This design was run with modified .lib files in place of the original ASAP7 PDK's. Gate delays, capacitances and power were changed (see the excerpt below), so these are not the results of the original ASAP7. The PDK's .lef, .gds and wire RC files are unchanged.

===== src/rtl/collatz_pkg.sv =====
// Shared types for the Collatz engine: FSM states and termination reasons.
package collatz_pkg;
  typedef enum logic [1:0] {S_IDLE = 2'd0, S_RUN = 2'd1, S_DONE = 2'd2} state_e;
  typedef enum logic [1:0] {R_OK = 2'd0, R_OVF = 2'd1, R_TMO = 2'd2, R_ERR = 2'd3} reason_e;
endpackage


===== src/rtl/collatz_engine_if.sv =====
// Start/result bundle between a seed source (master) and the engine (slave).
interface collatz_engine_if #(parameter int W = 16, parameter int CW = 8);
  logic          start;
  logic          abort;
  logic [W-1:0]  seed;
  logic          busy;
  logic          done;
  logic [W-1:0]  value;
  logic [CW-1:0] steps;
  logic [W-1:0]  peak;
  logic          ovf;
  logic          tmo;
  logic          err;

  modport master (output start, abort, seed,
                  input  busy, done, value, steps, peak, ovf, tmo, err);
  modport slave  (input  start, abort, seed,
                  output busy, done, value, steps, peak, ovf, tmo, err);
endinterface


===== src/rtl/collatz_step.sv =====
// One combinational Collatz step; 3n+1 is formed in W+2 bits so overflow is exact.
module collatz_step #(parameter int W = 16) (
  input  logic [W-1:0] n,
  output logic [W-1:0] next,
  output logic         ovf,
  output logic         is_one,
  output logic         is_zero
);
  logic [W+1:0] n_ext, tn;

  assign n_ext   = {2'b00, n};
  assign tn      = (n_ext << 1) + n_ext + (W+2)'(1);
  assign next    = n[0] ? tn[W-1:0] : {1'b0, n[W-1:1]};
  assign ovf     = n[0] & (|tn[W+1:W]);
  assign is_one  = (n == W'(1));
  assign is_zero = (n == '0);
endmodule


===== src/rtl/collatz_engine.sv =====
// Run-to-completion Collatz engine: one step per clock, tracks steps/peak, flags
// overflow, timeout and zero seed.
module collatz_engine
  import collatz_pkg::*;
#(
  parameter int W  = 16,
  parameter int CW = 8
) (
  input  logic clk,
  input  logic rst_n,
  collatz_engine_if.slave bus
);
  localparam logic [1:0]    IDLE     = S_IDLE;
  localparam logic [1:0]    RUN      = S_RUN;
  localparam logic [1:0]    DONE     = S_DONE;
  localparam logic [CW-1:0] STEP_MAX = '1;

  logic [1:0]    state;
  logic [W-1:0]  value, peak, nxt;
  logic [CW-1:0] steps;
  logic          ovf, tmo, err;
  logic          s_ovf, s_one, s_zero;

  collatz_step #(.W(W)) u_step (
    .n(value), .next(nxt), .ovf(s_ovf), .is_one(s_one), .is_zero(s_zero)
  );

  always_ff @(posedge clk or negedge rst_n) begin
    if (!rst_n) begin
      state <= IDLE;
      value <= '0;
      peak  <= '0;
      steps <= '0;
      ovf   <= 1'b0;
      tmo   <= 1'b0;
      err   <= 1'b0;
    end else if (bus.abort) begin
      state <= IDLE;
    end else begin
      case (state)
        IDLE: if (bus.start) begin
          state <= RUN;
          value <= bus.seed;
          peak  <= bus.seed;
          steps <= '0;
          ovf   <= 1'b0;
          tmo   <= 1'b0;
          err   <= 1'b0;
        end
        // Termination checks are ordered; only the last branch applies a step.
        RUN: begin
          if (s_one) begin
            state <= DONE;
          end else if (s_zero) begin
            err   <= 1'b1;
            state <= DONE;
          end else if (steps == STEP_MAX) begin
            tmo   <= 1'b1;
            state <= DONE;
          end else if (s_ovf) begin
            ovf   <= 1'b1;
            state <= DONE;
          end else begin
            value <= nxt;
            steps <= steps + CW'(1);
            if (nxt > peak) peak <= nxt;
          end
        end
        DONE:    state <= IDLE;
        default: state <= IDLE;
      endcase
    end
  end

  assign bus.busy  = (state != IDLE);
  assign bus.done  = (state == DONE);
  assign bus.value = value;
  assign bus.steps = steps;
  assign bus.peak  = peak;
  assign bus.ovf   = ovf;
  assign bus.tmo   = tmo;
  assign bus.err   = err;
endmodule


===== src/flat_wrapper.sv =====
// flat-port wrapper written by rule: the top's interface ports become plain ports
module collatz_engine_flat import collatz_pkg::*;
#(
  parameter int W  = 16,
  parameter int CW = 8
)
  (clk, rst_n, bus_start, bus_abort, bus_seed, bus_busy, bus_done, bus_value, bus_steps, bus_peak, bus_ovf, bus_tmo, bus_err);
  collatz_engine_if #(.W(W), .CW(CW)) bus_i ();
  input  logic clk;
  input  logic rst_n;
  input wire logic [$bits(bus_i.start)-1:0] bus_start;
  input wire logic [$bits(bus_i.abort)-1:0] bus_abort;
  input wire logic [$bits(bus_i.seed)-1:0] bus_seed;
  output wire logic [$bits(bus_i.busy)-1:0] bus_busy;
  output wire logic [$bits(bus_i.done)-1:0] bus_done;
  output wire logic [$bits(bus_i.value)-1:0] bus_value;
  output wire logic [$bits(bus_i.steps)-1:0] bus_steps;
  output wire logic [$bits(bus_i.peak)-1:0] bus_peak;
  output wire logic [$bits(bus_i.ovf)-1:0] bus_ovf;
  output wire logic [$bits(bus_i.tmo)-1:0] bus_tmo;
  output wire logic [$bits(bus_i.err)-1:0] bus_err;
  assign bus_i.start = bus_start;
  assign bus_i.abort = bus_abort;
  assign bus_i.seed = bus_seed;
  assign bus_busy = bus_i.busy;
  assign bus_done = bus_i.done;
  assign bus_value = bus_i.value;
  assign bus_steps = bus_i.steps;
  assign bus_peak = bus_i.peak;
  assign bus_ovf = bus_i.ovf;
  assign bus_tmo = bus_i.tmo;
  assign bus_err = bus_i.err;
  collatz_engine #(.W(W), .CW(CW)) u_core (.clk(clk), .rst_n(rst_n), .bus(bus_i));
endmodule

===== config.mk =====
export PLATFORM = asap7
export DESIGN_NAME = collatz_engine_flat
export DESIGN_NICKNAME = d
export VERILOG_FILES = /design/src/rtl/collatz_pkg.sv /design/src/rtl/collatz_engine_if.sv /design/src/rtl/collatz_step.sv /design/src/rtl/collatz_engine.sv /design/src/flat_wrapper.sv
export SDC_FILE = /design/constraint.sdc
export NUM_CORES = 1
export LEC_CHECK = 0
export BUFFER_PORTS_ARGS = -buffer_cell BUFx4_ASAP7_75t_R
export CAP_MARGIN = 20
export CORE_UTILIZATION = 55
export CORNER = WC
export CTS_BUF_LIST = BUFx8_ASAP7_75t_R
export DETAILED_ROUTE_END_ITERATION = 16
export PLACE_DENSITY = 0.87
export SLEW_MARGIN = 25
export SYNTH_ARGS = -nofsm -noshare
export SYNTH_HDL_FRONTEND = slang
export SYNTH_HIERARCHICAL = 1
export SYNTH_MINIMUM_KEEP_SIZE = 0
export SYNTH_SLANG_ARGS = --single-unit
export WC_NLDM_LIB_FILES = /design/modified/asap7sc7p5t_AO_RVT_SS_nldm_211120.lib /design/modified/asap7sc7p5t_INVBUF_RVT_SS_nldm_220122.lib /design/modified/asap7sc7p5t_OA_RVT_SS_nldm_211120.lib /design/modified/asap7sc7p5t_SIMPLE_RVT_SS_nldm_211120.lib /design/modified/asap7sc7p5t_SEQ_RVT_SS_nldm_220123.lib

===== constraint.sdc =====
# times in ps, capacitances in fF
create_clock -name clk -period 770 [get_ports clk]
set_input_delay 38.5 -clock clk [delete_from_list [all_inputs] [get_ports clk]]
set_output_delay 38.5 -clock clk [all_outputs]
set_load 2 [all_outputs]

===== asap7_excerpts/config.mk =====
# Excerpt of asap7/config.mk
# The design's config.mk overrides what is set with ?=.
export DONT_USE_CELLS          = *x1p*_ASAP7* *xp*_ASAP7*
export DONT_USE_CELLS          += SDF* ICG*
export MIN_ROUTING_LAYER       ?= M2
export MIN_CLK_ROUTING_LAYER   ?= M4
export MAX_ROUTING_LAYER       ?= M7

===== asap7_excerpts/tech.lef =====
# Excerpt of asap7/lef/asap7_tech_1x_201209.lef
LAYER M2
  TYPE ROUTING ;
  DIRECTION HORIZONTAL ;
  WIDTH 0.018 ;
  PITCH 0.045 0.036 ;
END M2
LAYER M3
  TYPE ROUTING ;
  DIRECTION VERTICAL ;
  PITCH 0.036 ;
  WIDTH 0.018 ;
END M3
LAYER M4
  TYPE ROUTING ;
  DIRECTION HORIZONTAL ;
  PITCH 0.048 ;
  WIDTH 0.024 ;
END M4
LAYER M5
  TYPE ROUTING ;
  DIRECTION VERTICAL ;
  PITCH 0.048 ;
  WIDTH 0.024 ;
END M5
LAYER M6
  TYPE ROUTING ;
  DIRECTION HORIZONTAL ;
  PITCH 0.064 ;
  WIDTH 0.032 ;
END M6
LAYER M7
  TYPE ROUTING ;
  DIRECTION VERTICAL ;
  PITCH 0.064 ;
  WIDTH 0.032 ;
  TYPE ROUTING ;
  DIRECTION VERTICAL ;
END M7
# Excerpt of asap7/lef/asap7sc7p5t_28_R_1x_220121a.lef
SITE asap7sc7p5t
  CLASS CORE ;
  SIZE 0.054 BY 0.270 ;
END asap7sc7p5t

===== asap7_excerpts/setRC.tcl =====
# Excerpt of asap7/setRC.tcl
# Resistance in kohm and capacitance in fF, per um of wire. Final timing uses extracted values instead.
set_layer_rc -layer M2 -resistance 4.62311E-02 -capacitance 1.84542E-01
set_layer_rc -layer M3 -resistance 3.63251E-02 -capacitance 1.53955E-01
set_layer_rc -layer M4 -resistance 2.03083E-02 -capacitance 1.89434E-01
set_layer_rc -layer M5 -resistance 1.93005E-02 -capacitance 1.71593E-01
set_layer_rc -layer M6 -resistance 1.18619E-02 -capacitance 1.76146E-01
set_layer_rc -layer M7 -resistance 1.25311E-02 -capacitance 1.47030E-01
set_wire_rc -signal -resistance 3.23151E-02 -capacitance 1.73323E-01
set_wire_rc -clock -resistance 5.13971E-02 -capacitance 1.44549E-01

===== asap7_excerpts/modified/cells.lib =====
/* Modified .lib (not the original ASAP7 values) */
/* An excerpt, not the whole library; the values are the modified ones that the flow read. It holds,
   for a selection of cell families, the type with the most total area after synthesis of run 1. It
   also covers part of the worst setup path after layout of run 1. Some of that path's arcs have
   their delay table, with only the index points near the path's slews and loads. Of an arc's
   conditions, only those that set its delay on the path are kept. The other tables are samples, cut
   to their first index points. All files have the units and conditions of the first. Other cells,
   attributes and tables are omitted. */
/* /design/modified/asap7sc7p5t_AO_RVT_SS_nldm_211120.lib (modified) */
library (asap7sc7p5t_AO_RVT_SS_nldm_211120) {
  delay_model : table_lookup;
  capacitive_load_unit (1,ff);
  leakage_power_unit : "1pW";
  time_unit : "1ps";
  voltage_unit : "1V";
  nom_voltage : 0.63;
  lu_table_template (delay_template_7x7_x1) {
    variable_1 : input_net_transition;
    variable_2 : total_output_net_capacitance;
  }
  power_lut_template (power_template_7x7_x1) {
    variable_1 : input_transition_time;
    variable_2 : total_output_net_capacitance;
  }
  cell (AO21x1_ASAP7_75t_R) {
    area : 0.08748;
    leakage_power () {
      value : 3398.56;
    }
    pin (Y) {
      direction : output;
      function : "(A1 * A2) + (B)";
      max_capacitance : 46.08;
      timing () {
        related_pin : "A2";
        timing_sense : positive_unate;
        timing_type : combinational;
        cell_rise (delay_template_7x7_x1) {
          index_1 ("20, 40, 80");
          index_2 ("2.88, 5.76, 11.52");
          values ( \
            "42.7466, 60.7268, 96.5098", \
            "48.1912, 66.2855, 102.094", \
            "55.7451, 74.075, 109.937" \
          );
        }
      }
      internal_power () {
        related_pin : "B";
        when : "(!A1 * !A2)";
        rise_power (power_template_7x7_x1) {
          index_1 ("5, 10");
          index_2 ("0.72, 1.44");
          values ( \
            "0.0875214, 0.0903926", \
            "0.0849862, 0.0879684" \
          );
        }
      }
    }
    pin (A1) {
      direction : input;
      capacitance : 0.463055;
      rise_capacitance : 0.463055;
      fall_capacitance : 0.456354;
    }
    pin (A2) {
      direction : input;
      capacitance : 0.475427;
      rise_capacitance : 0.475213;
      fall_capacitance : 0.475427;
    }
    pin (B) {
      direction : input;
      capacitance : 0.476227;
      rise_capacitance : 0.472807;
      fall_capacitance : 0.476227;
    }
  }
}
/* /design/modified/asap7sc7p5t_INVBUF_RVT_SS_nldm_220122.lib (modified) */
library (asap7sc7p5t_INVBUF_RVT_SS_nldm_211120) {
  lu_table_template (delay_template_7x7_x1) {
    variable_1 : input_net_transition;
    variable_2 : total_output_net_capacitance;
  }
  cell (BUFx2_ASAP7_75t_R) {
    area : 0.0729;
    leakage_power () {
      value : 2263.08;
    }
    pin (Y) {
      direction : output;
      function : "A";
      max_capacitance : 92.16;
    }
    pin (A) {
      direction : input;
      capacitance : 0.39507;
      rise_capacitance : 0.39507;
      fall_capacitance : 0.394973;
    }
  }
  cell (BUFx6f_ASAP7_75t_R) {
    area : 0.1458;
    pin (Y) {
      direction : output;
      function : "A";
      max_capacitance : 184.32;
      timing () {
        related_pin : "A";
        timing_sense : positive_unate;
        timing_type : combinational;
        cell_rise (delay_template_7x7_x1) {
          index_1 ("20, 40, 80");
          index_2 ("2.88, 5.76, 11.52");
          values ( \
            "27.1339, 31.0404, 37.9705", \
            "33.9865, 37.8681, 44.898", \
            "43.6417, 47.7256, 54.8554" \
          );
        }
      }
    }
    pin (A) {
      direction : input;
      capacitance : 0.873007;
      rise_capacitance : 0.873007;
      fall_capacitance : 0.872056;
    }
  }
  cell (INVx1_ASAP7_75t_R) {
    area : 0.04374;
    leakage_power () {
      value : 869.804;
    }
    pin (Y) {
      direction : output;
      function : "!A";
      max_capacitance : 46.08;
      timing () {
        related_pin : "A";
        timing_sense : negative_unate;
        timing_type : combinational;
        cell_rise (delay_template_7x7_x1) {
          index_1 ("20, 40");
          index_2 ("0.72, 1.44, 2.88, 5.76");
          values ( \
            "14.9058, 19.6282, 28.7293, 46.7493", \
            "19.7643, 26.2897, 36.1677, 54.2399" \
          );
        }
      }
    }
    pin (A) {
      direction : input;
      capacitance : 0.491951;
      rise_capacitance : 0.491951;
      fall_capacitance : 0.491395;
    }
  }
}
/* /design/modified/asap7sc7p5t_OA_RVT_SS_nldm_211120.lib (modified) */
library (asap7sc7p5t_OA_RVT_SS_nldm_211120) {
  lu_table_template (delay_template_7x7_x1) {
    variable_1 : input_net_transition;
    variable_2 : total_output_net_capacitance;
  }
  cell (OA222x2_ASAP7_75t_R) {
    area : 0.17496;
    leakage_power () {
      value : 6013.45;
    }
    pin (Y) {
      direction : output;
      function : "(A1 * B1 * C1) + (A1 * B1 * C2) + (A1 * B2 * C1) + (A1 * B2 * C2) + (A2 * B1 * C1) + (A2 * B1 * C2) + (A2 * B2 * C1) + (A2 * B2 * C2)";
      max_capacitance : 92.16;
      timing () {
        related_pin : "B1";
        timing_sense : positive_unate;
        timing_type : combinational;
        when : "(!A1 * A2 * !B2 * !C1 * C2)";
        cell_rise (delay_template_7x7_x1) {
          index_1 ("40, 80");
          index_2 ("1.44, 2.88, 5.76");
          values ( \
            "39.8265, 44.7045, 52.7534", \
            "46.4471, 51.3695, 59.433" \
          );
        }
      }
    }
    pin (A1) {
      direction : input;
      capacitance : 0.410774;
      rise_capacitance : 0.410379;
      fall_capacitance : 0.410774;
    }
    pin (A2) {
      direction : input;
      capacitance : 0.377707;
      rise_capacitance : 0.374967;
      fall_capacitance : 0.377707;
    }
    pin (B1) {
      direction : input;
      capacitance : 0.377225;
      rise_capacitance : 0.377225;
      fall_capacitance : 0.373775;
    }
    pin (B2) {
      direction : input;
      capacitance : 0.344734;
      rise_capacitance : 0.344734;
      fall_capacitance : 0.344231;
    }
    pin (C1) {
      direction : input;
      capacitance : 0.37982;
      rise_capacitance : 0.37982;
      fall_capacitance : 0.375641;
    }
    pin (C2) {
      direction : input;
      capacitance : 0.357261;
      rise_capacitance : 0.357261;
      fall_capacitance : 0.356108;
    }
  }
}
/* /design/modified/asap7sc7p5t_SIMPLE_RVT_SS_nldm_211120.lib (modified) */
library (asap7sc7p5t_SIMPLE_RVT_SS_nldm_211120) {
  lu_table_template (delay_template_7x7_x1) {
    variable_1 : input_net_transition;
    variable_2 : total_output_net_capacitance;
  }
  power_lut_template (power_template_7x7_x1) {
    variable_1 : input_transition_time;
    variable_2 : total_output_net_capacitance;
  }
  cell (AND2x2_ASAP7_75t_R) {
    area : 0.08748;
    pin (Y) {
      direction : output;
      function : "(A * B)";
      max_capacitance : 92.16;
      timing () {
        related_pin : "A";
        timing_sense : positive_unate;
        timing_type : combinational;
        cell_rise (delay_template_7x7_x1) {
          index_1 ("10, 20, 40");
          index_2 ("1.44, 2.88, 5.76");
          values ( \
            "33.3304, 39.6898, 50.9039", \
            "36.268, 42.6075, 53.8181", \
            "41.7208, 47.9815, 59.1843" \
          );
        }
      }
    }
    pin (A) {
      direction : input;
      capacitance : 0.451971;
      rise_capacitance : 0.451971;
      fall_capacitance : 0.441526;
    }
    pin (B) {
      direction : input;
      capacitance : 0.495292;
      rise_capacitance : 0.494787;
      fall_capacitance : 0.495292;
    }
  }
  cell (AND3x1_ASAP7_75t_R) {
    area : 0.08748;
    leakage_power () {
      value : 1643.5;
    }
    pin (Y) {
      direction : output;
      function : "(A * B * C)";
      max_capacitance : 46.08;
    }
    pin (A) {
      direction : input;
      capacitance : 0.554155;
      rise_capacitance : 0.552516;
      fall_capacitance : 0.554155;
    }
    pin (B) {
      direction : input;
      capacitance : 0.516244;
      rise_capacitance : 0.516244;
      fall_capacitance : 0.507004;
    }
    pin (C) {
      direction : input;
      capacitance : 0.515446;
      rise_capacitance : 0.515446;
      fall_capacitance : 0.50442;
    }
  }
  cell (NAND2x1_ASAP7_75t_R) {
    area : 0.08748;
    leakage_power () {
      value : 1580.85;
    }
    pin (Y) {
      direction : output;
      function : "(!A) + (!B)";
      max_capacitance : 46.08;
      timing () {
        related_pin : "A";
        timing_sense : negative_unate;
        timing_type : combinational;
        cell_rise (delay_template_7x7_x1) {
          index_1 ("5, 10, 20");
          index_2 ("0.72, 1.44, 2.88");
          values ( \
            "16.3039, 21.4736, 31.5953", \
            "18.0948, 23.3089, 33.4725", \
            "21.948, 27.1305, 37.2945" \
          );
        }
      }
    }
    pin (A) {
      direction : input;
      capacitance : 0.813911;
      rise_capacitance : 0.813911;
      fall_capacitance : 0.78533;
    }
    pin (B) {
      direction : input;
      capacitance : 0.813511;
      rise_capacitance : 0.81343;
      fall_capacitance : 0.813511;
    }
  }
  cell (NOR2x1_ASAP7_75t_R) {
    area : 0.08748;
    leakage_power () {
      value : 1758.29;
    }
    pin (Y) {
      direction : output;
      function : "(!A * !B)";
      max_capacitance : 46.08;
    }
    pin (A) {
      direction : input;
      capacitance : 0.761566;
      rise_capacitance : 0.739605;
      fall_capacitance : 0.761566;
    }
    pin (B) {
      direction : input;
      capacitance : 0.77408;
      rise_capacitance : 0.77408;
      fall_capacitance : 0.772684;
    }
  }
  cell (NOR3x1_ASAP7_75t_R) {
    area : 0.16038;
    pin (Y) {
      direction : output;
      function : "(!A * !B * !C)";
      max_capacitance : 46.08;
      timing () {
        related_pin : "C";
        timing_sense : negative_unate;
        timing_type : combinational;
        cell_rise (delay_template_7x7_x1) {
          index_1 ("10, 20, 40, 80");
          index_2 ("1.44, 2.88");
          values ( \
            "18.707, 25.9463", \
            "20.7464, 27.9788", \
            "23.8902, 31.3107", \
            "27.7036, 36.1664" \
          );
        }
      }
    }
    pin (A) {
      direction : input;
      capacitance : 1.00169;
      rise_capacitance : 1.00169;
      fall_capacitance : 0.99788;
    }
    pin (B) {
      direction : input;
      capacitance : 0.970988;
      rise_capacitance : 0.941876;
      fall_capacitance : 0.970988;
    }
    pin (C) {
      direction : input;
      capacitance : 0.93444;
      rise_capacitance : 0.899626;
      fall_capacitance : 0.93444;
    }
  }
  cell (OR4x1_ASAP7_75t_R) {
    area : 0.10206;
    leakage_power () {
      value : 1363.49;
    }
    pin (Y) {
      direction : output;
      function : "(A) + (B) + (C) + (D)";
      max_capacitance : 46.08;
    }
    pin (A) {
      direction : input;
      capacitance : 0.409951;
      rise_capacitance : 0.409951;
      fall_capacitance : 0.407866;
    }
    pin (B) {
      direction : input;
      capacitance : 0.377311;
      rise_capacitance : 0.372576;
      fall_capacitance : 0.377311;
    }
    pin (C) {
      direction : input;
      capacitance : 0.374331;
      rise_capacitance : 0.368481;
      fall_capacitance : 0.374331;
    }
    pin (D) {
      direction : input;
      capacitance : 0.38846;
      rise_capacitance : 0.381315;
      fall_capacitance : 0.38846;
    }
  }
  cell (OR5x1_ASAP7_75t_R) {
    area : 0.11664;
    pin (Y) {
      direction : output;
      function : "(A) + (B) + (C) + (D) + (E)";
      max_capacitance : 46.08;
      timing () {
        related_pin : "B";
        timing_sense : positive_unate;
        timing_type : combinational;
        cell_fall (delay_template_7x7_x1) {
          index_1 ("5, 10, 20, 40");
          index_2 ("1.44, 2.88");
          values ( \
            "72.5568, 84.0594", \
            "73.5153, 85.0707", \
            "75.3505, 86.8625", \
            "79.1408, 90.6369" \
          );
        }
      }
    }
    pin (A) {
      direction : input;
      capacitance : 0.357463;
      rise_capacitance : 0.357463;
      fall_capacitance : 0.355922;
    }
    pin (B) {
      direction : input;
      capacitance : 0.321707;
      rise_capacitance : 0.317092;
      fall_capacitance : 0.321707;
    }
    pin (C) {
      direction : input;
      capacitance : 0.320564;
      rise_capacitance : 0.314556;
      fall_capacitance : 0.320564;
    }
    pin (D) {
      direction : input;
      capacitance : 0.321511;
      rise_capacitance : 0.314435;
      fall_capacitance : 0.321511;
    }
    pin (E) {
      direction : input;
      capacitance : 0.349036;
      rise_capacitance : 0.341228;
      fall_capacitance : 0.349036;
    }
  }
  cell (TIEHIx1_ASAP7_75t_R) {
    area : 0.04374;
    leakage_power () {
      value : 1.2188;
    }
    pin (H) {
      direction : output;
      function : "1";
    }
  }
  cell (XNOR2x2_ASAP7_75t_R) {
    area : 0.16038;
    leakage_power () {
      value : 6953.52;
    }
    pin (Y) {
      direction : output;
      function : "(A * B) + (!A * !B)";
      max_capacitance : 92.16;
      timing () {
        related_pin : "B";
        timing_sense : negative_unate;
        timing_type : combinational;
        when : "!A";
        cell_fall (delay_template_7x7_x1) {
          index_1 ("40, 80");
          index_2 ("1.44, 2.88");
          values ( \
            "52.7742, 57.5964", \
            "59.42, 64.2143" \
          );
        }
      }
      internal_power () {
        related_pin : "B";
        when : "!A";
        rise_power (power_template_7x7_x1) {
          index_1 ("5, 10, 20");
          index_2 ("1.44, 2.88");
          values ( \
            "0.360565, 0.365709", \
            "0.357266, 0.362301", \
            "0.354011, 0.359076" \
          );
        }
      }
    }
    pin (A) {
      direction : input;
      capacitance : 0.857081;
      rise_capacitance : 0.856308;
      fall_capacitance : 0.857081;
    }
    pin (B) {
      direction : input;
      capacitance : 0.815851;
      rise_capacitance : 0.815851;
      fall_capacitance : 0.734966;
    }
  }
}
/* /design/modified/asap7sc7p5t_SEQ_RVT_SS_nldm_220123.lib (modified) */
library (asap7sc7p5t_SEQ_RVT_SS_nldm_220123) {
  lu_table_template (delay_template_7x7) {
    variable_1 : input_net_transition;
    variable_2 : total_output_net_capacitance;
  }
  power_lut_template (passive_power_template_7x1) {
    variable_1 : input_transition_time;
  }
  cell (DFFASRHQNx1_ASAP7_75t_R) {
    area : 0.37908;
    leakage_power () {
      value : 7127.81;
    }
    pin (QN) {
      direction : output;
      function : "IQN";
      max_capacitance : 46.08;
      timing () {
        related_pin : "CLK";
        timing_sense : non_unate;
        timing_type : rising_edge;
        cell_fall (delay_template_7x7) {
          index_1 ("20, 40, 80");
          index_2 ("0.72, 1.44");
          values ( \
            "83.3026, 92.3728", \
            "90.0008, 99.07", \
            "100.686, 109.79" \
          );
        }
      }
    }
    pin (CLK) {
      direction : input;
      capacitance : 0.399263;
      rise_capacitance : 0.399263;
      fall_capacitance : 0.398724;
      internal_power () {
        when : "(!D * !RESETN * !SETN * !QN)";
        rise_power (passive_power_template_7x1) {
          index_1 ("5, 10");
          values ( \
            "0.23774, 0.23598" \
          );
        }
      }
    }
    pin (D) {
      direction : input;
      capacitance : 0.485586;
      rise_capacitance : 0.485586;
      fall_capacitance : 0.479958;
    }
    pin (RESETN) {
      direction : input;
      capacitance : 0.647703;
      rise_capacitance : 0.647703;
      fall_capacitance : 0.644981;
    }
    pin (SETN) {
      direction : input;
      capacitance : 0.944297;
      rise_capacitance : 0.944297;
      fall_capacitance : 0.943828;
    }
    ff (IQN,IQNN) {
      clear : "!SETN";
      clocked_on : "CLK";
      next_state : "!D";
      preset : "!RESETN";
    }
  }
}

(results with the modified .lib)
The excerpt's cells in the synthesized netlist of run 1

Cells by type:

| cell type        | number | total area (um^2) |
|---|---|---|
| DFFASRHQNx1      | 45     | 17.059 |
| AO21x1           | 69     | 6.036 |
| XNOR2x2          | 29     | 4.651 |
| BUFx2            | 41     | 2.989 |
| OA222x2          | 16     | 2.799 |
| INVx1            | 62     | 2.712 |
| AND3x1           | 30     | 2.624 |
| AND2x2           | 29     | 2.537 |
| BUFx6f           | 15     | 2.187 |
| OR4x1            | 14     | 1.429 |
| OR5x1            | 10     | 1.166 |
| NAND2x1          | 10     | 0.875 |
| NOR2x1           | 8      | 0.700 |
| NOR3x1           | 3      | 0.481 |
| TIEHIx1          | 1      | 0.044 |
| other types (27) | 131    | 15.513 |
| total            | 513    | 63.802 |

Cell delays on the worst setup path of the routed design of run 1

With extracted wires. A load is pins plus wire; the timer also models wire resistance, so a delay can differ from the table's value at that load.

Kind: reg-to-reg
Clock arrival at the launching flip-flop: 71.1 ps

Arcs:

| cell type   | pins      | transitions  | wire delay to the input (ps) | input transition (ps) | fanout | load (fF) | cell delay (ps) | arrival at the output (ps) |
|---|---|---|---|---|---|---|---|---|
| DFFASRHQNx1 | CLK to QN | rise to fall | 0.0                          | 28.0                  | 1      | 0.69      | 85.6            | 156.7 |
| INVx1       | A to Y    | fall to rise | 0.1                          | 32.9                  | 3      | 2.43      | 30.4            | 187.2 |
| BUFx6f      | A to Y    | rise to rise | 0.1                          | 41.8                  | 7      | 4.90      | 36.8            | 224.1 |
| AND2x2      | A to Y    | rise to rise | 0.5                          | 20.2                  | 3      | 1.79      | 37.8            | 262.4 |
| OA211x2     | A2 to Y   | rise to rise | 0.2                          | 23.5                  | 1      | 0.69      | 27.5            | 290.1 |
| AO221x1     | A2 to Y   | rise to rise | 0.1                          | 13.3                  | 2      | 1.80      | 46.5            | 336.6 |
| AO221x1     | B2 to Y   | rise to rise | 0.2                          | 35.1                  | 2      | 1.97      | 48.8            | 385.6 |
| XNOR2x1     | A to Y    | rise to rise | 0.2                          | 37.5                  | 1      | 0.53      | 31.5            | 417.3 |
| AO21x1      | A2 to Y   | rise to rise | 0.0                          | 21.1                  | 4      | 3.13      | 44.5            | 461.8 |
| XNOR2x2     | B to Y    | rise to fall | 0.2                          | 50.1                  | 1      | 0.53      | 51.4            | 513.5 |
| OR5x1       | B to Y    | fall to fall | 0.1                          | 12.8                  | 4      | 2.56      | 82.8            | 596.3 |
| OR5x1       | A to Y    | fall to fall | 0.4                          | 47.9                  | 2      | 1.77      | 78.8            | 675.5 |
| NOR3x1      | C to Y    | fall to rise | 0.1                          | 39.2                  | 2      | 2.05      | 26.9            | 702.5 |
| AO211x2     | C to Y    | rise to rise | 0.2                          | 38.7                  | 8      | 5.66      | 55.1            | 757.8 |
| OA222x2     | B1 to Y   | rise to rise | 1.8                          | 50.1                  | 1      | 0.71      | 39.0            | 798.6 |

Arrival time: 798.7 ps
Data required time: 812.2 ps
Setup slack: 13.5 ps

(results with the modified .lib)
==> results of run 1 <==
cells in the final DEF (no fill, tap or decap), types with 6 or more instances in the layout:
master,count
DFFASRHQNx1_ASAP7_75t_R,45
AO21x1_ASAP7_75t_R,69
AND4x1_ASAP7_75t_R,10
BUFx4_ASAP7_75t_R,64
TIEHIx1_ASAP7_75t_R,45
AND2x2_ASAP7_75t_R,29
AND3x1_ASAP7_75t_R,30
BUFx6f_ASAP7_75t_R,31
INVx1_ASAP7_75t_R,58
OR5x1_ASAP7_75t_R,10
OAI21x1_ASAP7_75t_R,6
INVx2_ASAP7_75t_R,7
OR4x1_ASAP7_75t_R,14
XNOR2x2_ASAP7_75t_R,29
OA21x2_ASAP7_75t_R,25
NAND2x1_ASAP7_75t_R,10
AOI21x1_ASAP7_75t_R,8
OA222x2_ASAP7_75t_R,16
AOI22x1_ASAP7_75t_R,7
OR3x1_ASAP7_75t_R,10
OR2x2_ASAP7_75t_R,6
NOR2x1_ASAP7_75t_R,8
area by class of cell:
class	instances	area [um^2]	area share (%)
clock buffers	5	0.875	1.18
clock inverters	3	0.467	0.629
inverters	64	2.89	3.89
multi-input cells	333	37.5	50.6
flip-flops and latches	45	17.1	23.0
well taps	78	2.27	3.07
tie cells	45	1.97	2.66
repair buffers	96	11.1	15.0
power by group through the flow:
stage               logic (W)  registers, W  clock network, W
global placement     0.000542      0.000111                 0
CTS                  0.000552      0.000110         0.0000387
finish               0.000558      0.000110         0.0000387
floorplan            0.000475      0.000107                 0
detailed placement   0.000550      0.000112                 0
global route         0.000579      0.000112         0.0000405
per-stage QoR:
step / utilization (%) / cells / hold WS (ps) / setup WS, ps
2_1_floorplan: - / 557 / 11.1 / 1.57
3_3_place_gp: 64.3 / 659 / 74.0 / 10.9
3_5_place_dp: 64.3 / 659 / 76.5 / 0.0969
4_1_cts: 65.6 / 668 / 5.47 / 6.00
5_1_grt: 65.8 / 669 / 3.43 / 1.57
6_report: 65.8 / 669 / 6.24 / 13.5
how the worst max path moves through the flow:
| stage | from | endpoint | slack [ps] |
|---|---|---|---|
| floorplan | u_core/bus.value[6] | u_core/bus.peak[8] | 2 |
| CTS | u_core/bus.value[3] | u_core/bus.peak[6] | 6 |
| global route | u_core/bus.value[5] | u_core/bus.peak[6] | 2 |
| detailed placement | u_core/bus.value[4] | u_core/bus.peak[6] | 0.1 |
| finish | u_core/bus.value[1] | u_core/bus.peak[6] | 14 |
| global placement | u_core/bus.value[4] | u_core/bus.peak[6] | 11 |
synthesized netlist by cell type (5+ instances only):
master,instances
AND2x2_ASAP7_75t_R,29
INVx1_ASAP7_75t_R,62
AOI21x1_ASAP7_75t_R,8
BUFx4f_ASAP7_75t_R,5
OAI21x1_ASAP7_75t_R,6
BUFx2_ASAP7_75t_R,41
OR4x1_ASAP7_75t_R,14
XNOR2x2_ASAP7_75t_R,29
BUFx6f_ASAP7_75t_R,15
AO22x1_ASAP7_75t_R,5
OA21x2_ASAP7_75t_R,25
OR3x1_ASAP7_75t_R,10
AO21x1_ASAP7_75t_R,69
AND3x1_ASAP7_75t_R,30
AO221x1_ASAP7_75t_R,5
DFFASRHQNx1_ASAP7_75t_R,45
AOI22x1_ASAP7_75t_R,7
OR5x1_ASAP7_75t_R,10
NAND2x1_ASAP7_75t_R,10
NOR2x1_ASAP7_75t_R,8
AND4x1_ASAP7_75t_R,10
OA222x2_ASAP7_75t_R,16
BUFx3_ASAP7_75t_R,10
OR2x2_ASAP7_75t_R,6
OA211x2_ASAP7_75t_R,5
layer usage:
metal / track usage [%] / share of wire (%) / up-vias
M7: 0 / 0 / -
M6: 0 / 0 / 0
M4: 2.19 / 13 / 55
M1: - / - / 1881
M5: 2.96 / 3.4 / 0
M2: 24.6 / 32 / 2803
M3: 22.9 / 51 / 479
cells by family after synthesis:
family | share of synthesized area (%)
compound gates | 28.7
other cells | 0.0686
buf+inv | 14.8
flops | 26.7
simple gates | 21.1
xor+xnor | 8.59
flip-flops by register name, indices dropped and copies added, names as in the netlist:
signal            count
u_core/bus.ovf        1
u_core/bus.err        1
u_core/bus.tmo        1
u_core/bus.peak      16
u_core/bus.value     16
u_core/state          2
u_core/bus.steps      8
timing repair:
item	CTS	global route
hold endpoints to repair	3	0
gates resized for setup	1	2
pin swaps	0	1
endpoints found under the setup margin	16	16
hold buffers	1	0
cloned	0	1
==> results summary, run 1 <==
The diode insertion count for antenna repair came out at 0. Setup repair after global routing left no endpoint under its margin. After synthesis, flip-flops and latches occupy 26.7% of the total area. The number of different library cells in the post-synthesis netlist came out at 42. The mapped cell area is 63.8 um^2. The depth of the worst hold-timing path is 2. The setup total negative slack is 0 ps. Counting the fill cells in the layout gives about 570. The worst setup path is of the reg -> reg kind. The largest area contributor in the netlist is DFFASRHQNx1_ASAP7_75t_R. The initial detailed-routing violation count is 155.

The Yosys step of the flow raised 34 warnings. The average instance area after synthesis is 0.124 um^2. The total number of H-tree levels is 2. The core box area came out at 113 um^2. The count of cells along the worst register-to-register path is 14. In this run the critical register-to-register path is launched from u_core/bus.value[1].

The post-route DRC violation count came out at 0. The initial core utilization came out at between 50 and 60%. Data on the critical path is required at its endpoint by 812 ps. Counting every instance in the synthesized netlist gives slightly above 500. The area growth from synthesis to layout is 16.2%.

The number of cells on the critical path came out at 14. The part of the power in combinational logic is 78.9%. The average vias per placed instance is 7.80. At the later pin of the worst-skew pair, clock insertion delay measures roughly 72 ps. The number of vias in the routed layout came out at approximately 5,200. In this run the biggest area consumer among cell types represents 26.7% of the synthesized area. The async set-or-reset flop fraction in the synthesized netlist came out at 100%. The slowest stage of the critical path belongs to the cell DFFASRHQNx1_ASAP7_75t_R. The worst hold path belongs to the class in -> reg. STA classifies the critical path startpoint as a flip-flop. The critical path goes through INVx1 -> BUFx6f -> AND2x2 -> OA211x2 -> AO221x1 -> AO221x1 -> XNOR2x1 -> AO21x1 -> XNOR2x2 -> OR5x1 -> OR5x1 -> NOR3x1 -> AO211x2 -> OA222x2. The cell-internal power came out at 0.000430 W. In this run the register-to-register setup slack is between 10 and 15 ps.

The run finished with clean final reports. The most used flip-flop cell after synthesis is DFFASRHQNx1_ASAP7_75t_R. Clock-pin slew was measured on the worst setup and hold paths at 28 ps. Of the total power, the share spent switching nets is approximately two fifths. After synthesis, the cell types taking the most area are DFFASRHQNx1_ASAP7_75t_R (27%), AO21x1_ASAP7_75t_R (9.5%), XNOR2x2_ASAP7_75t_R (7.3%). The post-layout minimum cycle time is 756 ps. Headroom to the max-slew limit came out at between 40% and 50%. The number of storage elements in the synthesis netlist is 45. The endpoint identified for the worst register-to-register timing path is u_core/bus.peak[6]. Of all nets on the critical path, the largest fanout is 8. The clock group share of total power came out at 5.5%. The M3 routed wirelength came out at 751 um. The cell class contributing the biggest share of worst-path delay is compound AO/OA/AOI/OAI gates. The via count of the first global-routing pass is 4,698.

The global-route wire length before repair is 2.31 mm. The worst path buffer plus inverter count is 2. The share of the cycle needed by the critical path after routing came out at 98.2%. The die outline width came out at approximately 13 um. The half-perimeter wire length after detailed placement is 1.12 mm. Clock skew on the completed layout was measured at 5.46 ps.

The maximum vdd drop is 4.33 mV. The share of layout cells above drive strength 1 is 40.6%. For this run, the detailed router's first-pass iteration total came to 4.

Based on the critical path, the design can be clocked at up to 1.32 GHz. The total chip power came out at 0.000707 W. The CTS tree is built. The power per standard cell area came out at ~9500 mW/mm^2. After detailed routing, the wire length on M2 is 478 um. The net total in the final layout is 610. The final weighted congestion in routability-driven placement is 0.618.

The overall routed net length is 1.47 mm. The element type at the critical path end is a flip-flop. The TritonCTS sink count is 45. The power spent charging and discharging nets came out at about 0.00028 W. The final design instance area without fill is 74.1 um^2. The number of antenna-violating nets in the routed design is 0.

The cell chosen for the clock root is BUFx8_ASAP7_75t_R. Counting along the longest clock path gives a buffer depth of 2. The remaining global-route overflow is 0.

The biggest cell delay along the critical path came out at 86 ps. The combined global-route utilization of all metal layers came out at 10.8%. The number of top-level pins came out at 65. Summed over all cells, the static leakage comes to approximately 1300 nW. The setup-violating endpoint count in the final report is 0. The startpoint identified for the worst hold timing path is bus_seed[2]. The largest net degree at the start of global routing came out at between 40 and 50.

Post-CTS timing repair inserted 0 buffers for setup. STA puts the critical path data arrival time at 799 ps. Max-cap violations in this run came to 0. The hold violation count in the final report came to 0. The number of pins exceeding their max-slew limit in the final report came to 0. The number of CTS-inserted buffers is 5. Detailed routing placed a total of between 150 and 200 um of wire on M4. For the pin with the worst max-slew slack, the measured transition is 177 ps. The worst-case hold path end point is u_core/bus.peak[2]. The die covers between 150 and 200 um^2. The placed cell area is 72.4 um^2. The row count came out at 39. The portion of total power attributed to sequential cells came out at around 16%. The wire length per cell came out at about 2.2 um. The count of port buffers added during placement came out at 64. The y dimension of the die came out at about 13 um.
Note: power is estimated with default switching activity, not from simulation.
==> run 2, diff against run 1 <==
CORE_UTILIZATION = 60   (was 55)
PLACE_DENSITY = 0.9   (was 0.87)
clock period = 970 ps   (was 770 ps; I/O delays follow)
(results with the modified .lib)
==> run 2 against run 1 <==
Effect of this change: worst setup slack better by 120 ps; combinational power decreased by 27%; count of clock-buffer cells in the layout did not move; largest power group unchanged; cell count decreased by 4.6%; critical endpoint is now u_core/bus.peak[0]; die area is 7.1% lower; sequential power shrank 21%; routed wire length fell by 5.2%; largest cell class unchanged; fmax shrank 9.1%.
==> results summary, run 2 (synthesized netlist as in run 1, its figures left out) <==
The post-layout minimum cycle time was 832 ps (was 756 ps). The post-route clock skew came out at 3.94 ps (was 5.46 ps). The first element of the critical path is u_core/bus.value[6] (was u_core/bus.value[1]).

The diode insertion count for antenna repair is 0 (unchanged). The TritonCTS sink count is 45 (unchanged). The remaining max-slew budget at the tightest pin was 39.2% (was 44.8%). The cell chosen for the clock root is BUFx8_ASAP7_75t_R (unchanged). The initial detailed-routing violation count came out at 135 (was 155). The overall die area was 152 um^2 (was 163 um^2).

Top library cells by usage in the layout, fill and taps aside: AO21x1_ASAP7_75t_R (69), BUFx4_ASAP7_75t_R (64), INVx1_ASAP7_75t_R (63) (was AO21x1_ASAP7_75t_R (69), BUFx4_ASAP7_75t_R (64), INVx1_ASAP7_75t_R (58)). The global-route wire length before repair came to 2.18 mm (was 2.31 mm). The setup total negative slack was 0 ps (unchanged). The maximum net fanout on the critical path was 18 (was 8). The y dimension of the die is 12.3 um (was 12.8 um). The hold-fix buffer count after cts was 0 (was 1). The setup-violating endpoint count in the final report is 0 (unchanged). The number of setup buffers added after CTS came out at 0 (unchanged). The CTS tree is built (unchanged).

The number of CTS-inserted buffers is 5 (unchanged). The maximum vdd drop came out at 2.81 mV (was 4.33 mV). The switching fraction of total power is 40.3% (was 39.1%).

The net total in the final layout came out at 583 (was 610). The via count of the first global-routing pass was 4,524 (was 4,698). The worst endpoint required time is 1014 ps (was 812 ps).

The overall routed net length is 1.40 mm (was 1.47 mm). The most common library cell in the layout ignoring fill and taps is AO21x1_ASAP7_75t_R (unchanged). The number of pins exceeding their max-slew limit in the final report came to 0 (unchanged). The die outline width was 12.3 um (was 12.8 um).

The power spent charging and discharging nets came to 0.000210 W (was 0.000276 W). The number of top-level pins is 65 (unchanged). Biggest registers after layout: u_core/bus.peak x16, u_core/bus.value x16, u_core/bus.steps x8 (unchanged).

The total number of H-tree levels came out at 2 (unchanged). The portion of total power attributed to sequential cells is 16.6% (was 15.6%). The hold violation count in the final report is 0 (unchanged). The worst path buffer plus inverter count is 2 (unchanged). The cell class contributing the biggest share of worst-path delay is simple AND/OR/NAND/NOR gates (was compound AO/OA/AOI/OAI gates).

The count of port buffers added during placement is 64 (unchanged). The leakage power summed over all cells is 1160 nW (was 1250 nW). The slew at the pin closest to its max-slew limit was 194 ps (was 177 ps).

The slowest stage cell on the critical path is OR5x1_ASAP7_75t_R (was DFFASRHQNx1_ASAP7_75t_R). The iteration count of the initial detailed-routing pass came out at 4 (unchanged). The M3 routed wirelength was 701 um (was 751 um). The average vias per placed instance came out at 7.94 (was 7.80).

The number of gates resized after CTS is 0 (was 1). The number of antenna-violating nets in the routed design was 0 (unchanged). The largest net degree at the start of global routing was 46 (unchanged).

The most numerous cell type found on the critical path is OR5x1_ASAP7_75t_R. The clock group share of total power came out at 5.8% (was 5.5%). The critical path class is reg -> reg (unchanged).

The biggest cell delay along the critical path was 91 ps (was 86 ps). The reg-to-reg critical path startpoint is u_core/bus.value[6] (was u_core/bus.value[1]). The initial core utilization came out at 62.2% (was 56.7%). The wire length per cell is 2.19 um (was 2.20 um). The power per standard cell area is 7480 mW/mm^2 (was 9540 mW/mm^2). The area growth from synthesis to layout came out at 9.32% (was 16.2%). The largest buffer count on any clock path came out at 2 (unchanged).

The share of the cycle needed by the critical path after routing came to 85.8% (was 98.2%). The number of vias in the routed layout came out at 5,066 (was 5,218). The cell-internal power is 0.000310 W (was 0.000430 W). The element type at the critical path end was a flip-flop (unchanged).

The final weighted congestion in routability-driven placement came out at 0.574 (was 0.618). The arrival time of data at the critical path endpoint was 876 ps (was 799 ps). The highest achievable clock rate came out at 1.20 GHz (was 1.32 GHz).

The later-pin clock latency in the skew report came out at 72 ps (about the same). The class of the worst hold path is in -> async (was in -> reg). The part of the power in combinational logic is 77.5% (was 78.9%). The row count came to 37 (was 39). The combined global-route utilization of all metal layers came out at 11.1% (was 10.8%).

The number of fill cells in the layout came out at 532 (was 566). The core box area is 102 um^2 (was 113 um^2). The sum of M4 wire segment lengths after detailed routing is 188 um (was 194 um). Unrepaired setup endpoints after global routing: no (unchanged).

Worst-path cell chain: INVx1 -> INVx1 -> OR5x1 -> AND3x1 -> AO221x1 -> NAND2x1 -> AO21x1 -> XNOR2x2 -> OR5x1 -> OR5x1 -> NOR3x1 -> AO211x2 -> OA222x2 (was INVx1 -> BUFx6f -> AND2x2 -> OA211x2 -> AO221x1 -> AO221x1 -> XNOR2x1 -> AO21x1 -> XNOR2x2 -> OR5x1 -> OR5x1 -> NOR3x1 -> AO211x2 -> OA222x2). The wire length the detailed router placed on M2 is 452 um (was 478 um). The critical path launch point type was a flip-flop (unchanged). The worst hold margin came out at 6.22 ps (was 6.24 ps).

The half-perimeter wire length after detailed placement is 1.02 mm (was 1.12 mm). The remaining global-route overflow is 0 (unchanged). Outcome: completed (unchanged). The number of max-cap violations is 0 (unchanged).

The clock input transition at the sequential cells of the worst setup and hold paths is 28 ps (about the same). The post-route DRC violation count is 0 (unchanged). The share of layout cells above drive strength 1 was 36.9% (was 40.6%).
==> run 2: cell types whose count changed in the layout (fill, tap and decap cells not counted) <==
cell | before | now
BUFx6f_ASAP7_75t_R | 31 | 6
AO211x2_ASAP7_75t_R | 3 | 2
INVx4_ASAP7_75t_R | 1 | 0
CKINVDCx5p33_ASAP7_75t_R | 1 | 0
BUFx2_ASAP7_75t_R | 1 | 0
INVx3_ASAP7_75t_R | 0 | 1
INVx2_ASAP7_75t_R | 7 | 2
INVx1_ASAP7_75t_R | 58 | 63
INVx5_ASAP7_75t_R | 0 | 1
==> run 2: cell type report <==
type / instances / area [um^2] / area share, %
multi-input combinational: 332 / 37.2 / 53.4
sequential: 45 / 17.1 / 24.5
timing repair buffer: 70 / 7.41 / 10.6
inverter: 64 / 2.83 / 4.06
tap: 74 / 2.16 / 3.09
tie: 45 / 1.97 / 2.82
clock buffer: 5 / 0.875 / 1.25
clock inverter: 3 / 0.219 / 0.314
==> run 2: power groups by stage <==
| stage | logic [W] | clock network [W] | registers (W) |
|---|---|---|---|
| 2_1_floorplan | 0.000377 | 0 | 0.0000847 |
| 3_3_place_gp | 0.000392 | 0 | 0.0000871 |
| 3_5_place_dp | 0.000400 | 0 | 0.0000876 |
| 4_1_cts | 0.000401 | 0.0000301 | 0.0000865 |
| 5_1_grt | 0.000419 | 0.0000313 | 0.0000876 |
| 6_report | 0.000405 | 0.0000304 | 0.0000867 |
==> run 2: layer usage <==
layer	share of wire (%)	track usage, %	up-vias
M1	-	-	1825
M2	32	24.8	2713
M3	50	23.0	459
M4	13	2.90	69
M5	3.8	3.38	0
M6	0	0	0
M7	0	0	-
==> run 2: worst paths after layout <==
check	endpoint	slack [ps]	depth (start not counted)
worst max-delay path	u_core/bus.peak[0]	138	13
worst min-delay path	u_core/bus.steps[2]	6	1
worst max register to register	u_core/bus.peak[0]	138	13
worst min register to register	u_core/bus.steps[4]	76	1
max in group asynchronous	u_core/bus.peak[10]	921	1
min in group clk	u_core/bus.peak[2]	16	2
==> run 2: through the flow <==
stage	total power (W)	cells	setup slack (ps)	instance area [um^2]	util (%)
3_5_place_dp	0.000487	630	149	68.7	67.0
4_1_cts	0.000518	638	147	69.8	68.1
3_3_place_gp	0.000479	628	163	68.4	66.7
5_1_grt	0.000538	638	119	69.8	68.1
2_1_floorplan	0.000462	557	195	65.7	-
6_report	0.000522	638	138	69.8	68.1
==> run 3, diff against run 2 <==
BUFFER_PORTS_ARGS = unset   (was -buffer_cell BUFx4_ASAP7_75t_R)
DONT_BUFFER_PORTS = 1   (was unset)
PLACE_DENSITY = 0.84   (was 0.9)
(results with the modified .lib)
==> run 3 against run 2 <==
Effect of this change: design area down 6.6%; sequential share of layout area up 1.7 points; register-to-register slack worse by 24 ps; power down 4.8%; non-clock buffer count down 40.
==> results summary, run 3 (synthesized netlist as in run 1, its figures left out) <==
The post-route DRC violation count came out at 0 (unchanged). The count of port buffers added during placement came out at 0 (was 64). The largest buffer count on any clock path was 2 (unchanged). The CTS tree is built (unchanged). The worst path buffer plus inverter count is 2 (unchanged). Biggest registers after layout: u_core/bus.peak x16, u_core/bus.value x16, u_core/bus.steps x8 (unchanged).

The highest achievable clock rate came out at 1.17 GHz (was 1.20 GHz). The clock input transition at the sequential cells of the worst setup and hold paths is 28 ps (about the same). The later-pin clock latency in the skew report is 71 ps (was 72 ps).

The row count was 37 (unchanged). The overall die area is 152 um^2 (unchanged). The wire length the detailed router placed on M2 is 456 um (was 452 um).

The number of max-cap violations came out at 0 (unchanged). The worst endpoint required time is 1014 ps (about the same). The initial detailed-routing violation count came out at 151 (was 135). The power spent charging and discharging nets is 0.000209 W (was 0.000210 W). The switching fraction of total power came out at 42.1% (was 40.3%).

The y dimension of the die is 12.3 um (unchanged). The remaining max-slew budget at the tightest pin came to 33.6% (was 39.2%). The area growth from synthesis to layout came out at 2.13% (was 9.32%). The final weighted congestion in routability-driven placement came out at 0.608 (was 0.574). Worst-path cell chain: INVx1 -> INVx1 -> OR5x1 -> AND3x1 -> AO221x1 -> NAND2x1 -> AO21x1 -> XNOR2x2 -> OR5x1 -> OR5x1 -> NOR3x1 -> AO211x2 -> OA222x2 (unchanged). The placed cell area came to 62.4 um^2 (was 68.7 um^2).

The class of the worst hold path is in -> reg (was in -> async). The biggest cell delay along the critical path came out at 99 ps (was 91 ps). The diode insertion count for antenna repair is 0 (unchanged). Unrepaired setup endpoints after global routing: no (unchanged).

The slew at the pin closest to its max-slew limit came out at 213 ps (was 194 ps). The share of layout cells above drive strength 1 is 32.1% (was 36.9%). The part of the power in combinational logic came out at 76.2% (was 77.5%).

The element type at the critical path end is a flip-flop (unchanged). The number of top-level pins is 65 (unchanged). The sum of M4 wire segment lengths after detailed routing came out at 209 um (was 188 um). The overall routed net length came to 1.44 mm (was 1.40 mm). The core box area is 102 um^2 (unchanged). The iteration count of the initial detailed-routing pass came to 4 (unchanged). The number of pins exceeding their max-slew limit in the final report came out at 0 (unchanged). The most common library cell in the layout ignoring fill and taps is AO21x1_ASAP7_75t_R (unchanged).

The total chip power was 0.000497 W (was 0.000522 W). The total number of H-tree levels is 2 (unchanged). The share of the cycle needed by the critical path after routing came out at 88.3% (was 85.8%).

The cell class contributing the biggest share of worst-path delay is simple AND/OR/NAND/NOR gates (unchanged). The critical path launch point type was a flip-flop (unchanged). The setup-violating endpoint count in the final report is 0 (unchanged). The cell chosen for the clock root is BUFx8_ASAP7_75t_R (unchanged). The worst hold margin came out at 1.36 ps (was 6.22 ps). The portion of total power attributed to sequential cells came out at 17.6% (was 16.6%). Top library cells by usage in the layout, fill and taps aside: AO21x1_ASAP7_75t_R (69), INVx1_ASAP7_75t_R (63), DFFASRHQNx1_ASAP7_75t_R (45), TIEHIx1_ASAP7_75t_R (45), AND3x1_ASAP7_75t_R (30) (was AO21x1_ASAP7_75t_R (69), BUFx4_ASAP7_75t_R (64), INVx1_ASAP7_75t_R (63)).

The post-layout minimum cycle time is 856 ps (was 832 ps). The global-route wire length before repair came to 2.22 mm (was 2.18 mm). The power per standard cell area came out at 7620 mW/mm^2 (was 7480 mW/mm^2). The die outline width came out at 12.3 um (unchanged). The most frequent cell on the critical path is OR5x1_ASAP7_75t_R (unchanged). The combined global-route utilization of all metal layers is 11.5% (was 11.1%). The M3 routed wirelength came out at 716 um (was 701 um). The arrival time of data at the critical path endpoint is 901 ps (was 876 ps).

The clock group share of total power is 6.2% (was 5.8%). The number of vias in the routed layout came out at 4,926 (was 5,066). The final design instance area without fill is 65.2 um^2 (was 69.8 um^2). The TritonCTS sink count is 45 (unchanged). The number of CTS-inserted buffers is 5 (unchanged). The initial core utilization is 62.2% (unchanged). The hold violation count in the final report is 0 (unchanged). The average vias per placed instance is 8.24 (was 7.94). The slowest stage cell on the critical path is INVx1_ASAP7_75t_R (was OR5x1_ASAP7_75t_R). The critical path class is reg -> reg (unchanged). The maximum net fanout on the critical path was 19 (was 18). The utilization after layout is 63.6% (was 68.1%). The cell-internal power came out at 0.000287 W (was 0.000310 W).

The net total in the final layout was 543 (was 583). The via count of the first global-routing pass is 4,288 (was 4,524). The setup total negative slack came out at 0 ps (unchanged). The wire length per cell came to 2.40 um (was 2.19 um).

The leakage power summed over all cells is 1030 nW (was 1160 nW). The post-route clock skew came out at 3.71 ps (was 3.94 ps). The maximum vdd drop came to 2.90 mV (was 2.81 mV).

The number of antenna-violating nets in the routed design was 0 (unchanged). Outcome: completed (unchanged). The largest net degree at the start of global routing came out at 46 (unchanged). The remaining global-route overflow is 0 (unchanged). The half-perimeter wire length after detailed placement came out at 1.05 mm (was 1.02 mm).
run 3: cell type report:
class / instances / area, um^2
multi-input combinational: 332 / 37.2
sequential: 45 / 17.1
inverter: 64 / 2.83
tap: 74 / 2.16
clock buffer: 5 / 0.875
clock inverter: 3 / 0.219
tie: 45 / 1.97
timing repair buffer: 30 / 2.81
fill: 555 / 37.3
run 3: layer usage:
layer,vias to the layer above,GRT usage [%],part of all wire (%)
M7,-,0,0
M3,456,23.8,50
M4,60,3.46,15
M6,0,0,0
M1,1746,-,-
M2,2664,25.7,32
M5,0,2.78,3.9
run 3: power groups by stage:
stage          clock network [W]  logic [W]  registers [W]
3_3_place_gp                   0   0.000362      0.0000889
2_1_floorplan                  0   0.000377      0.0000847
5_1_grt                0.0000320   0.000393      0.0000881
4_1_cts                0.0000306   0.000375      0.0000870
3_5_place_dp                   0   0.000372      0.0000881
6_report               0.0000309   0.000379      0.0000872
run 3: stage by stage:
step | std cells | worst slack, ps
2_1_floorplan | 557 | 195
3_3_place_gp | 564 | 134
3_5_place_dp | 568 | 127
4_1_cts | 595 | 124
5_1_grt | 598 | 85.9
6_report | 598 | 114
run 3: worst register-to-register path, stage by stage (launching register included):
cell                     delay [ps]
DFFASRHQNx1_ASAP7_75t_R          84
INVx1_ASAP7_75t_R                99
INVx1_ASAP7_75t_R                50
OR5x1_ASAP7_75t_R                78
AND3x1_ASAP7_75t_R               35
AO221x1_ASAP7_75t_R              53
NAND2x1_ASAP7_75t_R              24
AO21x1_ASAP7_75t_R               51
XNOR2x2_ASAP7_75t_R              57
OR5x1_ASAP7_75t_R                90
OR5x1_ASAP7_75t_R                78
NOR3x1_ASAP7_75t_R               20
AO211x2_ASAP7_75t_R              65
OA222x2_ASAP7_75t_R              46
run 3: path summary, 6_finish.rpt:
kind,start,to,slack (ps),cells after the start
worst max-delay path,u_core/bus.value[7],u_core/bus.peak[2],114,13
worst min-delay path,bus_seed[11],u_core/bus.value[11],1,2
worst max register to register,u_core/bus.value[7],u_core/bus.peak[2],114,13
worst min register to register,u_core/bus.steps[4],u_core/bus.steps[4],76,1
max in group asynchronous,rst_n,u_core/bus.value[5],931,2
min in group asynchronous,rst_n,u_core/bus.steps[4],7,2
run 3: what timing repair did:
item,in CTS,in global routing
setup buffers,0,0
hold endpoints to repair,62,3
hold buffers,19,3
